File: config.mk
export PLATFORM = ihp-sg13g2
export DESIGN_NAME = toggle_counter
export DESIGN_NICKNAME = d
export VERILOG_FILES = /design/src/rtl/toggle_counter_pkg.sv /design/src/rtl/toggle_counter_tff_cell.sv /design/src/rtl/toggle_counter.sv
export SDC_FILE = /design/constraint.sdc
export NUM_CORES = 1
export LEC_CHECK = 0
export ABC_CLOCK_PERIOD_IN_PS = 800
export BUFFER_PORTS_ARGS = -buffer_cell sg13g2_buf_1
export CORE_AREA = 25 25 88 91
export CTS_CLUSTER_SIZE = 6
export DETAILED_ROUTE_END_ITERATION = 8
export DIE_AREA = 0 0 113 116
export PLACE_DENSITY = 0.43
export SLEW_MARGIN = 30
export SYNTH_ARGS = -nofsm -noshare
export SYNTH_HDL_FRONTEND = slang
export SYNTH_HIERARCHICAL = 1
export SYNTH_SLANG_ARGS = --single-unit
File: constraint.sdc
create_clock -name clk -period 0.8 [get_ports clk]
set_clock_uncertainty 0.05 [all_clocks]
set_input_delay 0.08 -clock clk [delete_from_list [all_inputs] [get_ports clk]]
set_output_delay 0.08 -clock clk [all_outputs]
set_load 0.005 [all_outputs]
File: src/rtl/toggle_counter_pkg.sv
// Shared constants and helpers for the toggle-cell modulo counter.
package toggle_counter_pkg;

  localparam int unsigned TC_WIDTH_DEFAULT   = 4;
  localparam int unsigned TC_MODULUS_DEFAULT = 16;

  localparam logic DIR_UP = 1'b1;
  localparam logic DIR_DN = 1'b0;

  // Highest legal count: the up-wrap source and the down-wrap target.
  function automatic int unsigned wrap_target(input int unsigned modulus);
    return modulus - 1;
  endfunction

  function automatic bit is_pow2(input int unsigned value);
    return (value != 0) && ((value & (value - 1)) == 0);
  endfunction

endpackage

File: src/rtl/toggle_counter_tff_cell.sv
// Single-bit toggle flip-flop with synchronous active-high reset.
module tff_cell (
  input  logic clk,
  input  logic rst,
  input  logic t,
  output logic q,
  output logic qb
);

  always_ff @(posedge clk) begin
    if (rst) begin
      q <= 1'b0;
    end else if (t) begin
      q <= ~q;
    end
  end

  assign qb = ~q;

endmodule

File: src/rtl/toggle_counter.sv
// Up/down modulo counter: a toggle-mask generator driving a row of tff_cell instances.
module toggle_counter
  import toggle_counter_pkg::*;
#(
  parameter int unsigned WIDTH   = TC_WIDTH_DEFAULT,
  parameter int unsigned MODULUS = TC_MODULUS_DEFAULT
) (
  input  logic             clk,
  input  logic             rst,
  input  logic             en,
  input  logic             up,
  input  logic             load,
  input  logic [WIDTH-1:0] d,
  output logic [WIDTH-1:0] q,
  output logic [WIDTH-1:0] qb,
  output logic             tc
);

  localparam logic [WIDTH-1:0] MAX_Q   = WIDTH'(wrap_target(MODULUS));
  localparam bit               POW2_MOD = is_pow2(MODULUS);

  logic [WIDTH-1:0] inc_q;
  logic [WIDTH-1:0] dec_q;
  logic [WIDTH-1:0] load_q;
  logic [WIDTH-1:0] count_q;
  logic [WIDTH-1:0] nxt;
  logic [WIDTH-1:0] t;
  logic             at_max;
  logic             at_zero;

  assign at_max  = (q == MAX_Q);
  assign at_zero = (q == '0);

  // A power-of-two modulus wraps through the natural carry/borrow chain.
  generate
    if (POW2_MOD) begin : g_pow2
      assign inc_q = q + 1'b1;
      assign dec_q = q - 1'b1;
    end else begin : g_mod
      assign inc_q = at_max  ? '0    : q + 1'b1;
      assign dec_q = at_zero ? MAX_Q : q - 1'b1;
    end
  endgenerate

  assign load_q = (d > MAX_Q) ? MAX_Q : d;

  // Ternaries, not if/else, so X on en/up propagates into the toggle mask.
  always_comb begin
    count_q = (up == DIR_UP) ? inc_q : dec_q;
    nxt     = load ? load_q : (en ? count_q : q);
    t       = q ^ nxt;
  end

  assign tc = en & ~load & ((up & at_max) | (~up & at_zero));

  generate
    for (genvar i = 0; i < WIDTH; i++) begin : g_cell
      tff_cell u_cell (
        .clk (clk),
        .rst (rst),
        .t   (t[i]),
        .q   (q[i]),
        .qb  (qb[i])
      );
    end
  endgenerate

endmodule

Word level (Yosys, flattened, before mapping)
Index checks and enable logic that the tools add are counted.
Storage, ports and cells
  logic and storage cells: 23
  bits in registers: 4
  output and inout port bits: 9
  bits of input ports: 9
Operators by class
  reduce and logical (&&, ||, !) cells: 1
  mux-type cells: 3
  add/subtract/negate cells: 2
  equality and inequality tests: 1
  bitwise operators: 12
Operator list (count)
  2-to-1 mux 4 bit: 3
  NOT 1 bit: 6
  adder 4 x 1 -> 4 bit (second input constant): 1
  AND 1 bit: 4
  equality test 4 bit (second input constant): 1
  zero test 4 bit: 1
  subtractor 4 x 1 -> 4 bit (second input constant): 1
  XOR 4 bit: 1
  OR 1 bit: 1

Longest topological paths before layout
Gate-level depths: netlist of the first run.
  depth after elaboration: 5
  mapped depth: 5
  gate-level depth less buffers: 5

Hierarchy
Netlist of the first run, hierarchy kept.
By module, submodules not included
  tff_cell: cells each 5, instances 4, seq. area each 49.0 sq um, area an instance 83.5 sq um
  toggle_counter: cells each 20, instances 1, seq. area each 0.0 sq um, area an instance 234.1 sq um

Worst setup path before layout of the first run
Ideal clock, no wire load.
  path kind: register -> register
  start: reg g_cell[0].u_cell.q
  end: reg g_cell[3].u_cell.q
  data arrival time: 732 ps
  library setup time: 118 ps
  required time: 632 ps
  buffers on the path: 0
  slack: -101 ps
  cell stages (with the launch flop): 6
  clock period less this slack: 901 ps
  path through: dfrbpq_1 nand4_1 a21o_1 o21ai_1 xnor2_1 nor2_1
On the way
  longest elaborated chain between the ends: 5
  elaborated cells on any way between the ends: 6
  classes of those cells: add/sub (2); mux (3); bitwise (1)
Ends and longest elaborated chain
  from (decl): RTL line toggle_counter_tff_cell.sv:6  | output logic q,
  from (signal assigned): RTL line toggle_counter_tff_cell.sv:14  | q <= ~q;
  subtractor 4 x 1 -> 4 bit / adder 4 x 1 -> 4 bit (equally long branches): RTL line toggle_counter.sv:38, toggle_counter.sv:37
  2-to-1 mux 4 bit (*): RTL line toggle_counter.sv:49  | count_q = (up == DIR_UP) ? inc_q : dec_q;
  2-to-1 mux 4 bit (*) (2 in series): RTL line toggle_counter.sv:50  | nxt = load ? load_q : (en ? count_q : q);
  XOR 4 bit (*): RTL line toggle_counter.sv:51  | t = q ^ nxt;
  via t[3]: RTL line toggle_counter.sv:27  | logic [WIDTH-1:0] t;
  to (signal assigned): RTL line toggle_counter_tff_cell.sv:14
  to (decl): RTL line toggle_counter_tff_cell.sv:6
Mark *: on every way through the listed nets, which the timed path passes. The rest lies on a longest branch.
A chain may end at the register's enable or synchronous reset.

Worst setup path after layout of the first run
  start: reg g_cell[0].u_cell.q
  end: reg g_cell[2].u_cell.q
On the way
  longest elaborated chain between the ends: 5
  elaborated cells on any way between the ends: 6
  classes of those cells: add/sub (2); mux (3); bitwise (1)
Ends and longest elaborated chain (RTL line)
  subtractor 4 x 1 -> 4 bit / adder 4 x 1 -> 4 bit (equally long branches): toggle_counter.sv:38, toggle_counter.sv:37
  2-to-1 mux 4 bit (*): toggle_counter.sv:49
  2-to-1 mux 4 bit (*) (2 in series): toggle_counter.sv:50
  XOR 4 bit (*): toggle_counter.sv:51
  via t[2]: toggle_counter.sv:27
  to (signal assigned): toggle_counter_tff_cell.sv:14
  to (decl): toggle_counter_tff_cell.sv:6
Marked as above.

==> flow_summary.yaml, run 1 <==
status:
  status: "finished with violations"
  violations: "negative setup slack"
placement:
  dp.cells: 68
  hpwlAfterDp_microns: 1290
  dpl_cell_area_sq_um: 782
  globalplace.congestion: 0.486
  port_buffers: 17
detailed_routing:
  wl_per_cell_microns: 20.1
  routed-via-count: 326
  antenna_left: 0
  drt-initial-drc-count: 15
  route.detailed.drc: 0
  drt_first_pass_iters: 2
  routed_wl_microns: 1510
  viasPerCell: 4.35
pwr:
  peakVddDrop_mv: 2.85
  p_per_area_nw_per_um2: 979
  p_leak_uw: 0.197
die:
  initial_utilization: 0.142
  dieArea_sq_um: 13100
  rows: 17
  core_sq_um: 4010
  dieHeight_microns: 116
  die_x_microns: 113
  num_tap_cells: 0
  ios: 18
clock_tree:
  htree_levels: 1
  ctsHoldBuffers: 0
  root_buffer: "buf_2"
  cts_sinks: 4
  clk_latency_ns: 0.14
  cts.path.max_buffers: 2
  cts_buffers: 3
  path_clk_slew_ns: 0.04
  cts_tree: "done"
final_layout:
  fin_util: 0.218
  layout-drive-gt1-share: 0.200
  fin_area_sq_um: 875
  fin_cells: 75
  largest_reg_flops: 4
  top_register: "g_cell.u_cell/q"
  layout_commonest_cell: "buf_1"
  final_cell_mix: "25 x buf_1, 8 x buf_2, 7 x xnor2_1"
  top_regs: "g_cell.u_cell/q: 4 flops"
  finalNetCount: 85
  diodes: 0
  area_delta_synth_final_pct: 54.0
critical_path:
  crit_fanout: 3
  critPathKind: "reg -> reg"
  critPathArrivalTime_ns: 0.97
  startpoint_type: "register"
  worstPathRequired_ns: 0.78
  endpoint_kind: "register"
  r2r_setup_slack_ns: -0.20
yosys:
  yosysSeqAreaShare: 0.345
  synth_area_leaders: "dfrbpq_1 35%, xnor2_1 18%, o21ai_1 6.4%"
  netlist_area_sq_um: 568
  yosysWarnings: 7
  synth_top_cell_by_area: "dfrbpq_1"
  syn_nets: 49
  synth_cell_types: 16
  yosysTopAreaCellShare: 0.345
  synth_seq_cells: 4
  syn_inst: 40
  synth.avg_cell_area_sq_um: 14.2
timing:
  maxSlewHeadroom: 0.950
  period_needed_ns: 0.995
  fin_crit_sh: 1.24
  fmax_mhz: 1000
  maxSlewViolCount: 0
  setup_violations: 7
  final_hold_viol_count: 0
  rsz0062_at_grt: "yes"
  fanout_violations: 0
  tightest_slew_ns: 0.126
  finalWorstSetupSlack_ns: -0.195
grt:
  grt_max_degree: 6
  antenna_found_initial: 0
  grt_pass1_wl_microns: 2300
  grt.overflow.total: 0
  grt.total_usage: 0.0175
  grt_pass1_vias: 340
flow_run:
  max_cap_violations: 0
worst_hold_path:
  holdCritPathClass: "in -> reg"
[cell families after synthesis]
kind of cell           after synthesis  synth area share
AO/OA/AOI/OAI                        6             0.109
flip-flops                           4             0.345
multiplexers                         1            0.0319
AND/OR/NAND/NOR                     11             0.185
other                                4            0.0511
XOR/XNOR                             9             0.230
buffers and inverters                5            0.0479
[area by class of cell]
cell class / instances / area [sq um]
Fill cell: 303 / 3140
Multi-Input combinational cell: 27 / 316
Timing Repair Buffer: 31 / 267
Sequential cell: 4 / 201
Clock buffer: 4 / 34.5
Tie cell: 4 / 29.0
Inverter: 5 / 27.2
[what timing repair did]
item,in CTS,in global routing
setup buffers,2,1
endpoints found under the setup margin,5,7
pin swaps,2,2
gates resized for setup,2,4
[critical path, cell delays in order (launching register included)]
cell and delay, ns:
dfrbpq_2 0.18, buf_1 0.08, buf_8 0.08, or3_2 0.16
a21o_1 0.13, o21ai_1 0.06, xnor2_1 0.12, nor2_1 0.04
[routing by layer]
| metal | wire length, microns | vias up | track usage |
|---|---|---|---|
| Metal1 | - | 194 | - |
| Metal2 | 991 | 130 | 0.0482 |
| Metal3 | 513 | 2 | 0.0244 |
| Metal4 | 1 | 0 | 0 |
| Metal5 | 0 | - | 0 |
[stage by stage]
stage	setup TNS (ns)	worst slack (ns)	hold WS [ns]	total power [uW]
after global placement	-0.202	-0.0541	0.217	671
final	-0.831	-0.195	0.0561	856
after global routing	-1.24	-0.251	0.0693	925
after floorplan	-0.108	-0.0609	0.0858	535
after detailed placement	-0.233	-0.0709	0.215	671
after CTS	-0.611	-0.178	0.0614	840
[synthesized netlist by cell type, drive strengths merged]
library cell / instances
xnor2: 7
inv: 5
nor2: 5
dfrbpq: 4
o21ai: 4
tiehi: 4
a21o: 2
xor2: 2
mux2: 1
nand2: 1
nand2b: 1
nand3: 1
nand4: 1
or3: 1
or4: 1
[power by group]
part | switching, uW | internal (uW)
Sequential | 25.0 | 343
Combinational | 151 | 195
Clock | 54.8 | 87.2
Total | 230 | 626
[path summary, 6_finish.rpt]
| kind | startpoint | cells past startpoint | endpoint |
|---|---|---|---|
| setup / recovery | g_cell[0].u_cell/q | 7 | g_cell[2].u_cell/q |
| hold / removal | rst | 2 | g_cell[2].u_cell/q |
| setup reg to reg | g_cell[0].u_cell/q | 7 | g_cell[2].u_cell/q |
| hold reg to reg | g_cell[2].u_cell/q | 3 | g_cell[2].u_cell/q |
(Power assumes the default switching activity.)
==> run 2, diff against run 1 <==
CELL_PAD_IN_SITES_DETAIL_PLACEMENT = 0   (was not set)
CELL_PAD_IN_SITES_GLOBAL_PLACEMENT = 1   (was not set)
PLACE_DENSITY = 0.51   (was 0.43)
RECOVER_POWER = 25   (was not set)
==> run 2 against run 1 <==
  * The flow still finishes with violations (negative setup slack)
  * Worst setup slack better by 0.031 ns
  * Sequential share of layout area is 0.51 points lower
  * Global-route usage is 0.086 points lower
  * Maximum frequency is 3.2% higher
  * Sequential power hardly changed
  * Routed wire length is 0.93% lower
  * Clock-buffer cell count stayed put
  * First-iteration DRC count is 87% lower
  * Combinational power is 3% higher
  * Design area is 2.3% higher
  * Critical path type is now reg -> out
  * Highest routed layer is now Metal3
==> flow_summary.yaml, run 2 (synthesis results as in run 1) <==
timing:
  hold_ws_ns: 0.0579
  setup_violations: 5
  finalWorstSetupSlack_ns: -0.165
  rsz0062_at_grt: "yes"
  tightest_slew_ns: 0.132
  period_needed_ns: 0.965
  fin_crit_sh: 1.21
  final_hold_viol_count: 0
  fanout_violations: 0
  fmax_mhz: 1040
  maxSlewViolCount: 0
  maxSlewHeadroom: 0.947
clock_tree:
  cts_tree: "done"
  path_clk_slew_ns: 0.04
  cts.path.max_buffers: 2
  clk_latency_ns: 0.14
  cts_sinks: 4
  htree_levels: 1
  cts_buffers: 3
  root_buffer: "buf_2"
  ctsHoldBuffers: 0
die:
  ios: 18
  initial_utilization: 0.142
  core_sq_um: 4010
  dieArea_sq_um: 13100
  rows: 17
  num_tap_cells: 0
  dieHeight_microns: 116
  die_x_microns: 113
grt:
  grt_pass1_wl_microns: 2190
  grt_max_degree: 6
  grt.overflow.total: 0
  antenna_found_initial: 0
  grt_pass1_vias: 349
  grt.total_usage: 0.0167
critical_path:
  endpoint_kind: "primary output"
  cpLargestDelayFamily: "simple AND/OR/NAND/NOR gates"
  worstPathRequired_ns: 0.67
  critPathKind: "reg -> out"
  critPathArrivalTime_ns: 0.83
  crit_buf_inv: 2
  path_cells: "or4_1 > buf_1 > mux2_1 > nor2_2 > buf_2"
  cpPeakStageDelay_ns: 0.20
  crit_fanout: 3
  slowest_stage: "or4_1"
  startpoint_type: "register"
  reg2reg_depth: 7
  cp.depth: 5
pwr:
  peakVddDrop_mv: 1.49
  total_power_uw: 872
  p_per_area_nw_per_um2: 975
  p_leak_uw: 0.195
detailed_routing:
  routed-via-count: 326
  antenna_left: 0
  route.detailed.drc: 0
  wl_per_cell_microns: 19.9
  drt_first_pass_iters: 2
  routed_wl_microns: 1490
  drt-initial-drc-count: 2
  viasPerCell: 4.35
final_layout:
  area_delta_synth_final_pct: 57.5
  finalNetCount: 85
  fin_area_sq_um: 894
  fin_cells: 75
  layout_commonest_cell: "buf_1"
  layout-drive-gt1-share: 0.200
  final_cell_mix: "25 x buf_1, 7 x xnor2_1, 6 x buf_2"
  fillers: 305
  top_regs: "g_cell.u_cell/q: 4 flops"
  top_register: "g_cell.u_cell/q"
  largest_reg_flops: 4
  diodes: 0
placement:
  hpwlAfterDp_microns: 1310
  dp.cells: 68
  globalplace.congestion: 0.487
  dpl_cell_area_sq_um: 780
  port_buffers: 17
worst_hold_path:
  worst_hold_path.num_cells: 2
  holdCritPathClass: "in -> reg"
status:
  violations: "negative setup slack"
  status: "finished with violations"
flow_run:
  max_cap_violations: 0
==> run 2: changes by cell type in the layout (fill, tap and decap cells not counted) <==
cell | before | now
buf_4 | 0 | 1
buf_2 | 8 | 6
buf_8 | 2 | 3
==> run 2: metal layers <==
metal / routed length (microns) / GRT usage / vias to the layer above
Metal1: - / - / 193
Metal2: 853 / 0.0394 / 133
Metal3: 639 / 0.0283 / 0
Metal4: 0 / 0 / 0
Metal5: 0 / 0 / -
==> run 2: worst paths after layout <==
path                        end               start  slack, ns
max                          tc  g_cell[0].u_cell/q      -0.16
min          g_cell[2].u_cell/q                 rst       0.06
max reg2reg  g_cell[2].u_cell/q  g_cell[0].u_cell/q      -0.16
min reg2reg  g_cell[2].u_cell/q  g_cell[2].u_cell/q       0.37
==> run 2: worst reg2reg max path, stage by stage (launching register included) <==
cell and delay [ns]:
dfrbpq_2 0.19, buf_4 0.08, buf_8 0.07, or3_2 0.15, a21o_1 0.11, o21ai_1 0.05, xnor2_1 0.11, nor2_1 0.04
==> run 2: through the flow <==
stage	setup TNS [ns]	utilization	setup slack, ns
global route	-0.977	0.223	-0.227
CTS	-0.621	0.208	-0.177
finish	-0.698	0.223	-0.165
global placement	-0.189	0.195	-0.0589
floorplan	-0.108	-	-0.0609
detailed placement	-0.200	0.195	-0.0712
==> run 2: repair_timing <==
item / CTS / global route
endpoints found under the setup margin: 5 / 7
resized for setup: 3 / 5
pin swaps: 2 / 4
setup buffers: 2 / 1
==> run 2: power by group <==
group / total (uW) / switching [uW] / internal, uW
Clock: 146 / 59.0 / 87.3
Sequential: 368 / 25.6 / 343
Combinational: 358 / 146 / 212
==> run 2: final cells by class <==
cell class | count | area (sq um) | area share
clock buffer | 4 | 34.5 | 0.0385
inverter | 5 | 27.2 | 0.0304
multi-input combinational | 27 | 316 | 0.353
sequential | 4 | 201 | 0.225
tie | 4 | 29.0 | 0.0325
timing repair buffer | 31 | 287 | 0.320
==> run 3, diff against run 2 <==
CELL_PAD_IN_SITES_DETAIL_PLACEMENT = 1   (was 0)
CELL_PAD_IN_SITES_GLOBAL_PLACEMENT = 2   (was 1)
PLACE_DENSITY = 0.6   (was 0.51)
==> run 3 against run 2 <==
  * The run still ends with negative setup slack unresolved
  * Final cell count is 2.7% higher
  * Sequential share of layout area is 1.1 points lower
  * Global-route usage is 0.27 points higher
  * Via count is 5.5% higher
  * Design area is 5.3% higher
  * Flip-flop and latch count stayed put
  * Largest cell class is now buffers
  * Routed wire length is 9.9% higher
  * First-iteration DRC count stayed put
  * Die area stayed put
  * Combinational power is 21% higher
==> flow_summary.yaml, run 3 (synthesis results as in run 1) <==
status:
  status: "finished with violations"
  violations: "negative setup slack"
detailed_routing:
  antenna_left: 0
  route.detailed.drc: 0
  drt-initial-drc-count: 2
  viasPerCell: 4.47
  drt_first_pass_iters: 2
  wl_per_cell_microns: 21.3
  routed-via-count: 344
  routed_wl_microns: 1640
placement:
  hpwlAfterDp_microns: 1340
  dp.cells: 69
  port_buffers: 17
  globalplace.congestion: 0.486
  post-place-ws_ns: -0.0702
pwr:
  p_per_area_nw_per_um2: 1010
  p_leak_uw: 0.189
  peakVddDrop_mv: 3.81
die:
  dieHeight_microns: 116
  die_x_microns: 113
  core_sq_um: 4010
  rows: 17
  num_tap_cells: 0
  dieArea_sq_um: 13100
  initial_utilization: 0.142
  ios: 18
grt:
  grt.total_usage: 0.0193
  grt-busiest-layer: "Metal2"
  gr-usage-metal4: 0
  grt_pass1_wl_microns: 2580
  grt.overflow.total: 0
  grt_pass1_vias: 399
  metal2_usage: 0.0496
  globalRoutemetal3Util: 0.0297
  antenna_found_initial: 0
  grt_max_degree: 6
critical_path:
  crit_fanout: 4
  startpoint_type: "register"
  reg2reg_from: "g_cell[0].u_cell/q"
  critPathKind: "reg -> reg"
  worstPathRequired_ns: 0.77
  startpoint: "g_cell[0].u_cell/q"
  endpoint_kind: "register"
  critPathArrivalTime_ns: 0.96
timing:
  finalWorstSetupSlack_ns: -0.187
  fmax_mhz: 1010
  setup_violations: 5
  rsz0062_at_grt: "yes"
  maxSlewHeadroom: 0.949
  fanout_violations: 0
  period_needed_ns: 0.987
  final_hold_viol_count: 0
  fin_crit_sh: 1.23
  maxSlewViolCount: 0
  hold_ws_ns: 0.0564
  tightest_slew_ns: 0.129
final_layout:
  fillers: 313
  top_regs: "g_cell.u_cell/q: 4 flops"
  finalNetCount: 87
  layout-drive-gt1-share: 0.234
  fin_cells: 77
  multiInputGateArea_sq_um: 316
  top_register: "g_cell.u_cell/q"
  area_delta_synth_final_pct: 65.8
  layout_commonest_cell: "buf_1"
  largest_reg_flops: 4
  seq_area_sq_um: 201
  diodes: 0
  final_cell_mix: "25 x buf_1, 7 x xnor2_1, 7 x buf_2"
clock_tree:
  cts_tree: "done"
  path_clk_slew_ns: 0.04
  cts_buffers: 3
  htree_levels: 1
  cts.path.max_buffers: 2
  clk_latency_ns: 0.14
  root_buffer: "buf_2"
  cts_sinks: 4
  ctsHoldBuffers: 0
worst_hold_path:
  holdCritPathClass: "in -> reg"
  min_from: "rst"
flow_run:
  max_cap_violations: 0
[run 3: changes by cell type in the layout (fill, tap and decap cells not counted), sizes merged]
cell  change
buf       +2
[run 3: per-stage QoR]
stage                     utilization  TNS [ns]  instance area (sq um)  total power [uW]
after CTS                       0.220    -0.683                    884               893
after global routing            0.235     -1.23                    942              1030
after detailed placement        0.196    -0.217                    786               675
after global placement          0.196    -0.177                    786               670
final                           0.235    -0.798                    942               949
after floorplan                     -    -0.108                    573               535
[run 3: path summary, 6_finish.rpt]
| kind | endpoint | slack (ns) | cells after the start |
|---|---|---|---|
| worst max-delay path | g_cell[1].u_cell/q | -0.19 | 7 |
| worst max register to register | g_cell[1].u_cell/q | -0.19 | 7 |
| worst min-delay path | g_cell[3].u_cell/q | 0.06 | 2 |
| worst min register to register | g_cell[3].u_cell/q | 0.41 | 3 |
[run 3: area by class of cell]
class | count | area share
Timing Repair Buffer | 33 | 0.349
Multi-Input combinational cell | 27 | 0.335
Sequential cell | 4 | 0.214
Clock buffer | 4 | 0.0366
Inverter | 5 | 0.0347
Tie cell | 4 | 0.0308
[run 3: where the power goes]
part	switching [uW]	total, uW	internal (uW)
sequential	25.4	368	343
combinational	168	434	266
clock	59.5	147	87.3
total	253	949	696
[run 3: routing by layer]
metal | vias up | routed length [microns]
Metal1 | 197 | -
Metal4 | 0 | 6
Metal5 | - | 0
Metal2 | 145 | 1010
Metal3 | 2 | 623
[run 3: what timing repair did]
item                       CTS  global route
gates resized for setup      9             7
setup endpoints to repair    5             8
setup buffers                3             1
pin swaps                    4             6
[run 3: worst max-delay path: stages, from the launching register on]
cell	delay, ns
dfrbpq_2	0.19
buf_1	0.08
buf_8	0.08
buf_2	0.08
xor2_1	0.10
o21ai_1	0.13
xnor2_1	0.12
nor2_1	0.05
